==> src/rtl/mips_cpu_hilo_unit.sv <==
// rtl/mips_cpu_hilo_unit.sv - iterative multiply/divide unit owning the HI/LO registers
// Optional feature macro: MIPS_CPU_HILO_EARLY_EXIT_EN (multiply leaves CALC once the
// remaining multiplier magnitude is zero).
module mips_cpu_hilo_unit (
  input  logic        clk,
  input  logic        rst_n,
  input  logic        start,
  input  logic [2:0]  op,
  input  logic [31:0] a,
  input  logic [31:0] b,
  input  logic        hilo_read,
  output logic        busy,
  output logic        done,
  output logic        stall,
  output logic [31:0] hi,
  output logic [31:0] lo
);

  typedef enum logic [1:0] {
    IDLE = 2'd0,
    CALC = 2'd1,
    FIX  = 2'd2
  } state_t;

  localparam logic [2:0] OP_MTHI = 3'd4;
  localparam logic [2:0] OP_MTLO = 3'd5;

  state_t      state;
  state_t      state_nxt;

  // Multiply: acc is the partial product, mcand the left-shifting multiplicand,
  // opb the right-shifting multiplier.
  // Divide: acc[63:32] is the partial remainder, acc[31:0] the quotient being
  // built, mcand[31:0] the dividend shifting out MSB first, opb the divisor.
  logic [63:0] acc;
  logic [63:0] mcand;
  logic [31:0] opb;
  logic [31:0] a_raw;
  logic [5:0]  cnt;
  logic        is_div;
  logic        neg_res;
  logic        neg_rem;
  logic        div_zero;

  logic        accept;
  logic        op_signed;
  logic        op_div;
  logic [31:0] a_mag;
  logic [31:0] b_mag;
  logic        calc_last;

  logic [63:0] mult_acc_nxt;
  logic [32:0] div_shifted;
  logic        div_ok;
  logic [31:0] div_trial;
  logic [31:0] rem_nxt;
  logic [31:0] quo_nxt;

  logic [63:0] prod_fix;
  logic [31:0] quo_fix;
  logic [31:0] rem_fix;
  logic [31:0] hi_fix;
  logic [31:0] lo_fix;

  // Issue decode: only ops 0-3 start an iterative operation, and only from IDLE
  always_comb begin
    accept    = (state == IDLE) && start && (op[2] == 1'b0);
    op_signed = ~op[0];
    op_div    = op[1];
    a_mag     = (op_signed && a[31]) ? (32'd0 - a) : a;
    b_mag     = (op_signed && b[31]) ? (32'd0 - b) : b;
  end

  // One iteration of shift-add multiply and restoring divide
  always_comb begin
    mult_acc_nxt = opb[0] ? (acc + mcand) : acc;
    div_shifted  = {acc[63:32], mcand[31]};
    div_ok       = (div_shifted >= {1'b0, opb});
    div_trial    = div_shifted[31:0] - opb;
    rem_nxt      = div_ok ? div_trial : div_shifted[31:0];
    quo_nxt      = {acc[30:0], div_ok};
  end

  // Decide whether this CALC cycle is the last one
  always_comb begin
`ifdef MIPS_CPU_HILO_EARLY_EXIT_EN
    calc_last = (cnt == 6'd31) || (!is_div && (opb[31:1] == 31'd0));
`else
    calc_last = (cnt == 6'd31);
`endif
  end

  // Sign correction and divide-by-zero override applied in FIX
  always_comb begin
    prod_fix = neg_res ? (64'd0 - acc) : acc;
    quo_fix  = neg_res ? (32'd0 - acc[31:0]) : acc[31:0];
    rem_fix  = neg_rem ? (32'd0 - acc[63:32]) : acc[63:32];
    if (!is_div) begin
      hi_fix = prod_fix[63:32];
      lo_fix = prod_fix[31:0];
    end else if (div_zero) begin
      hi_fix = a_raw;
      lo_fix = 32'hFFFF_FFFF;
    end else begin
      hi_fix = rem_fix;
      lo_fix = quo_fix;
    end
  end

  // FSM state register
  always_ff @(posedge clk or negedge rst_n) begin
    if (!rst_n) begin
      state <= IDLE;
    end else begin
      state <= state_nxt;
    end
  end

  // FSM next-state logic
  always_comb begin
    state_nxt = state;
    case (state)
      IDLE:    if (accept) state_nxt = CALC;
      CALC:    if (calc_last) state_nxt = FIX;
      FIX:     state_nxt = IDLE;
      default: state_nxt = IDLE;
    endcase
  end

  // FSM outputs: busy covers CALC and FIX; stall is purely combinational
  always_comb begin
    busy  = (state != IDLE);
    stall = busy && (start || hilo_read);
  end

  // Datapath: operand latch, iteration, result write-back and done pulse
  always_ff @(posedge clk or negedge rst_n) begin
    if (!rst_n) begin
      acc      <= 64'd0;
      mcand    <= 64'd0;
      opb      <= 32'd0;
      a_raw    <= 32'd0;
      cnt      <= 6'd0;
      is_div   <= 1'b0;
      neg_res  <= 1'b0;
      neg_rem  <= 1'b0;
      div_zero <= 1'b0;
      hi       <= 32'd0;
      lo       <= 32'd0;
      done     <= 1'b0;
    end else begin
      done <= 1'b0;
      case (state)
        IDLE: begin
          if (accept) begin
            acc      <= 64'd0;
            mcand    <= {32'd0, a_mag};
            opb      <= b_mag;
            a_raw    <= a;
            cnt      <= 6'd0;
            is_div   <= op_div;
            neg_res  <= op_signed && (a[31] ^ b[31]);
            neg_rem  <= op_signed && op_div && a[31];
            div_zero <= op_div && (b == 32'd0);
          end else if (start && (op == OP_MTHI)) begin
            hi <= a;
          end else if (start && (op == OP_MTLO)) begin
            lo <= a;
          end
        end
        CALC: begin
          cnt   <= cnt + 6'd1;
          mcand <= {mcand[62:0], 1'b0};
          if (is_div) begin
            acc <= {rem_nxt, quo_nxt};
          end else begin
            acc <= mult_acc_nxt;
            opb <= {1'b0, opb[31:1]};
          end
        end
        FIX: begin
          hi   <= hi_fix;
          lo   <= lo_fix;
          done <= 1'b1;
        end
        default: ;
      endcase
    end
  end

endmodule

==> config.mk <==
export PLATFORM = ihp-sg13g2
export DESIGN_NAME = mips_cpu_hilo_unit
export DESIGN_NICKNAME = d
export VERILOG_FILES = /design/src/rtl/mips_cpu_hilo_unit.sv
export SDC_FILE = /design/constraint.sdc
export NUM_CORES = 1
export LEC_CHECK = 0
export BUFFER_PORTS_ARGS = -buffer_cell sg13g2_buf_4
export CAP_MARGIN = 10
export CORE_MARGIN = 25
export CORE_UTILIZATION = 68
export DETAILED_ROUTE_END_ITERATION = 8
export GPL_TIMING_DRIVEN = 0
export PLACE_DENSITY = 0.94
export SLEW_MARGIN = 20
export SYNTH_ARGS = -nofsm -noshare
export SYNTH_HDL_FRONTEND = slang
export SYNTH_SLANG_ARGS = --single-unit
==> constraint.sdc <==
create_clock -name clk -period 6.3 [get_ports clk]
set_input_delay 0.63 -clock clk [delete_from_list [all_inputs] [get_ports clk]]
set_output_delay 0.63 -clock clk [all_outputs]
set_load 0.05 [all_outputs]
; ---- After elaboration in Yosys (flattened, before gate mapping)
; Cells that the tools add are included.
[totals]
inputBits = 71
ff_bits = 269
[op_classes]
mux = 32
order_cmp = 1
n_eq_ne = 13
bitwise_logic = 3
n_reduce_logical = 24
n_addsub = 8
[ops]
columns = op, n
row1 = $mux 32, 16
row2 = $mux 64, 5
row3 = $pmux 64 s2, 2
row4 = $pmux 32 s2, 3
row5 = $sub 1x32->32 const A, 4
row6 = $add 64x64->64, 1
row7 = $sub 1x64->64 const A, 1
row8 = $ge 33x32->1, 1
row9 = $logic_not 32->1, 1
row10 = $sub 32x32->32, 1
row11 = $pmux 6 s2, 1
row12 = $logic_and 1x1->1, 11
row13 = $ne 2x2->1 const B, 5
row14 = $reduce_and 3->1, 3
row15 = $add 6x1->6 const B, 1
row16 = $eq 3x3->1 const B, 2
row17 = $eq 6x5->1 const B, 1
row18 = $mux 6, 1
row19 = $reduce_and 2->1, 3
row20 = $reduce_bool 2->1, 3
row21 = $mux 2, 2
row22 = $ne 2x1->1 const B, 2
row23 = $pmux 2 s2, 1
row24 = $reduce_and 4->1, 1
row25 = 8 further kinds, 9

; ---- Depth between registers and ports, before layout
[logic_depth]
depth_word = 6
mapped_depth = 23

; ---- Worst setup path before layout
; Ideal clock, no wire load.
[synth_path]
path_type = input to register
from = input port b[1]
to = register opb[30]
path_buffers = 6
slack_ps = 3159
arrival_ps = 3023
cell_stages = 22
path_cell_list = or4_1 -> buf_1 -> nor4_2 -> and4_1 -> buf_1 -> nand4_1 -> buf_1 -> or4_1 -> buf_2 -> nor4_2 -> nand2b_1 -> or2_1 -> buf_1 -> or3_1 -> or2_1 -> buf_2 -> nor4_1 -> nor2b_1 -> nor2_1 -> xnor2_1 -> a21oi_1 -> mux2_1
[synth_between]
elab_chain_len = 4
[synth_rtl]
columns = element, line
row1 = start: declaration, 10  ; input logic [31:0] b,
row2 = $sub 1x32->32, 71  ; b_mag = (op_signed && b[31]) ? (32'd0 - b) : b;
row3 = $mux 32, 71
row4 = $mux 32, 155  ; if (accept) begin
row5 = $pmux 32 s2, 153  ; case (state)
row6 = end signal: assignment, 158  ; opb <= b_mag;
row7 = end signal: assignment, 178  ; opb <= {1'b0, opb[31:1]};
row8 = end: declaration, 37  ; logic [31:0] opb;
; Every way passes these cells. The select of a mux whose other input is x is not followed.
; A chain may end at the register's enable or synchronous reset.

; ---- Final worst setup path
[layout_path]
from = input port a[1]
to = register mcand[30]
[layout_between]
elab_chain_len = 4
[layout_rtl]
columns = element, line
row1 = start: declaration, 9  ; input logic [31:0] a,
row2 = $sub 1x32->32, 70  ; a_mag = (op_signed && a[31]) ? (32'd0 - a) : a;
row3 = $mux 32, 70
row4 = $mux 64, 155
row5 = $pmux 64 s2, 153
row6 = end signal: assignment, 157  ; mcand <= {32'd0, a_mag};
row7 = end signal: assignment, 173  ; mcand <= {mcand[62:0], 1'b0};
row8 = end: declaration, 36  ; logic [63:0] mcand;
; Every way passes these cells. The select of a mux whose other input is x is not followed.

==> flow_summary_export.csv <==
group,metric,value,unit
status,status,"finished clean",
cts,clkLatencyLatePin,0.32,ns
finish,multi_input_area,0.0224,sq mm
setup_path,reg2reg_from,"acc[1]$_DFFE_PN0P_",
cts,cts_sinks,269,
floorplanning,initial_core_util,69.0,%
synthesis,synth_top_area_share,33.4,%
finish,fillers,2213,
routing,viasPerCell,7.49,
setup_path,r2r_end,"hi[12]$_DFFE_PN0P_",
timing,hold_viol,0,
setup_path,cp-end-kind,"flip-flop",
run,drv_cap,0,
cts,cts_tree,"built",
synthesis,ys.flop_type,"dfrbpq_1",
synthesis,synthTopCellsByArea,"dfrbpq_1, o21ai_1, xnor2_1",
setup_path,cp.required,6.48,ns
place,port_buffers,125,
global_route,grt_pass1_wl,180000,um
timing,setup_viol,0,
timing,fanout_violations,0,
timing,period_minus_slack,4.05,ns
routing,first_pass_iters,5,
timing,worst_pin_slew,0.753,ns
timing,period_share,64.4,%
finish,final_nets,3557,
synthesis,synthTopCellsByCount,"o21ai_1, buf_1, nor2_1",
timing,max_freq,247,MHz
setup_path,worst-setup-path-type,"in -> reg",
floorplanning,taps,0,
global_route,grt_usage,18.5,%
finish,regArea,0.0132,sq mm
synthesis,synth_area,0.0395,sq mm
cts,cts_made_buffers,43,
floorplanning,dieArea,0.0847,sq mm
timing,maxSlewHeadroom,70.0,%
power_and_ir_drop,p_leak,1110,nW
setup_path,cp_max_fo,5,
cts,ctsLongestPathBuffers,3,
floorplanning,io_pins,138,
routing,ant_nets,0,
synthesis,yosys_register_bits,269,
finish,postLayoutCoreUtil,78.9,%
setup_path,r2r_setup_slack,2.49,ns
power_and_ir_drop,p_total,0.0107,W
routing,drt-wirelength-per-cell,35.3,um
global_route,gr-total-overflow,0,
global_route,gr-usage-metal3,25.8,%
place,gp_congestion,0.583,
global_route,antenna_found_initial,0,
routing,wirelength,123000,um
floorplanning,core,0.0573,sq mm
setup_path,crit_end,"mcand[30]$_DFFE_PN0P_",
synthesis,synth_nets,3139,
routing,dr_total_vias,26200,
timing,fin_worst_skew,0.0162,ns
finish,fin_cells,3491,
global_route,metal4_usage,8.38,%
global_route,busiest_layer,"Metal2",
cts,cts_resized,0,
timing,rsz0062_at_grt,"no",
synthesis,yosysWarningCount,1,
timing,holdWs,0.292,ns
place,dp_hpwl,96500,um
place,placed_cells,3441,
cts,hold_buffers,0,
floorplanning,die_h,291,um
setup_path,arrival,4.23,ns
finish,drive_above_1_share,7.42,%
synthesis,ys_types,35,
cts,cts_setup_buffers,0,
synthesis,netlist_instances,3068,
finish,syn_to_final_growth,14.3,%
global_route,grt_max_degree,9,
floorplanning,rows,63,
timing,tns,0,ns
routing,drt_iter0_markers,3374,
cts,cts_htree_levels,3,
synthesis,yosysSeqAreaShare,33.4,%
cts,cts_root_buffer,"buf_8",
synthesis,synth_area_leader_cell,"dfrbpq_1",
synthesis,yosysMostFrequentCell,"o21ai_1",
min_path,hold_class,"reg -> reg",
power_and_ir_drop,max-vdd-ir-drop,0.00584,V
floorplanning,die_w,291,um
global_route,grt_pass1_vias,23600,
setup_path,startpoint_type,"input pin",
power_and_ir_drop,p_per_area,237,mW/mm^2
setup_path,startpoint,"a[1]",
finish,antenna_cells,0,
routing,drcViolationCount,0,
global_route,grt_use_metal2,42.1,%
cts,path_clk_slew,0.03,ns
timing,drv_slew,0,
synthesis,synth_area_per_cell,12.9,sq um
setup_path,rr_worst_depth,24,
[cell usage in the layout, fill, tap and decap left out, types with 12 or more instances in the layout]
cell type	count
mux2_1	18
nor2b_1	30
nor2_1	319
a21o_1	74
buf_8	13
nor4_1	21
nand4_1	20
buf_16	40
dfrbpq_1	269
buf_1	568
and2_1	35
nand3b_1	12
xor2_1	81
nand2_1	300
nand3_1	45
or2_1	51
buf_4	138
xnor2_1	199
inv_1	167
a221oi_1	95
a21oi_1	199
o21ai_1	409
nor3_1	76
buf_2	51
nand2b_1	80
a22oi_1	130
[state kept, by name, summed over array words and instances, names as in the netlist]
register,flops
acc,64
mcand,64
a_raw,32
hi,32
lo,32
opb,32
cnt,6
state,2
div_zero,1
done,1
is_div,1
neg_rem,1
neg_res,1
[worst max-delay path, stage by stage]
cell and delay (ns):
buf_1 0.12, nor4_1 0.36, nand4_1 0.30, or4_1 0.27, buf_1 0.12, nor4_1 0.32
and2_1 0.19, and2_1 0.12, nand2_1 0.13, nor4_1 0.30, and2_1 0.19, nand2_2 0.08
nor3_1 0.30, nand2b_1 0.16, nor2_1 0.24, nor2_1 0.15, xnor2_1 0.14, o21ai_1 0.10
[area by class of cell]
cell class,instances,area share (%)
inverter,167,2.01
multi-input combinational,2245,49.5
buffer,387,6.74
clock buffer,50,4.54
sequential,269,29.2
timing repair buffer,373,8.00
[how the worst min path moves through the flow]
stage | slack, ns | from | cells after the start | endpoint
after floorplan | 0.26 | a_raw[10]$_DFFE_PN0P_ | 2 | a_raw[10]$_DFFE_PN0P_
after global routing | 0.31 | a_raw[16]$_DFFE_PN0P_ | 2 | a_raw[16]$_DFFE_PN0P_
after global placement | 0.27 | a_raw[15]$_DFFE_PN0P_ | 2 | a_raw[15]$_DFFE_PN0P_
after detailed placement | 0.28 | a_raw[13]$_DFFE_PN0P_ | 2 | a_raw[13]$_DFFE_PN0P_
after CTS | 0.29 | a_raw[13]$_DFFE_PN0P_ | 2 | a_raw[13]$_DFFE_PN0P_
final | 0.29 | a_raw[13]$_DFFE_PN0P_ | 2 | a_raw[13]$_DFFE_PN0P_
[metrics by stage]
stage	instance area, sq um	setup slack [ns]
detailed placement	43100	2.53
floorplan	39500	3.16
CTS	45200	2.56
finish	45200	2.25
global placement	41300	2.71
global route	45200	2.25
[report_power, final]
part | switching [W] | total [W] | internal, W
Sequential | 0.000189 | 0.00342 | 0.00323
Combinational | 0.00368 | 0.00566 | 0.00198
Clock | 0.000564 | 0.00160 | 0.00103
[metal layers]
layer   routed length, um  up-vias
Metal3              48300     2760
Metal4              26200      233
Metal1                  -    11400
Metal5               1550        -
Metal2              47200    11800
[cell families (layout without fill, tap and decap cells)]
family	count (synthesis)	count (layout)	share of synthesized area (%)
AOI/OAI and AO/OA	908	908	23.4
xor gates and xnor gates	280	280	10.3
buffers and inverters	554	977	10.0
DFF	269	269	33.4
muxes	18	18	0.827
and+or+nand+nor	1039	1039	22.0
No activity file was read; power rests on OpenSTA's default activity.
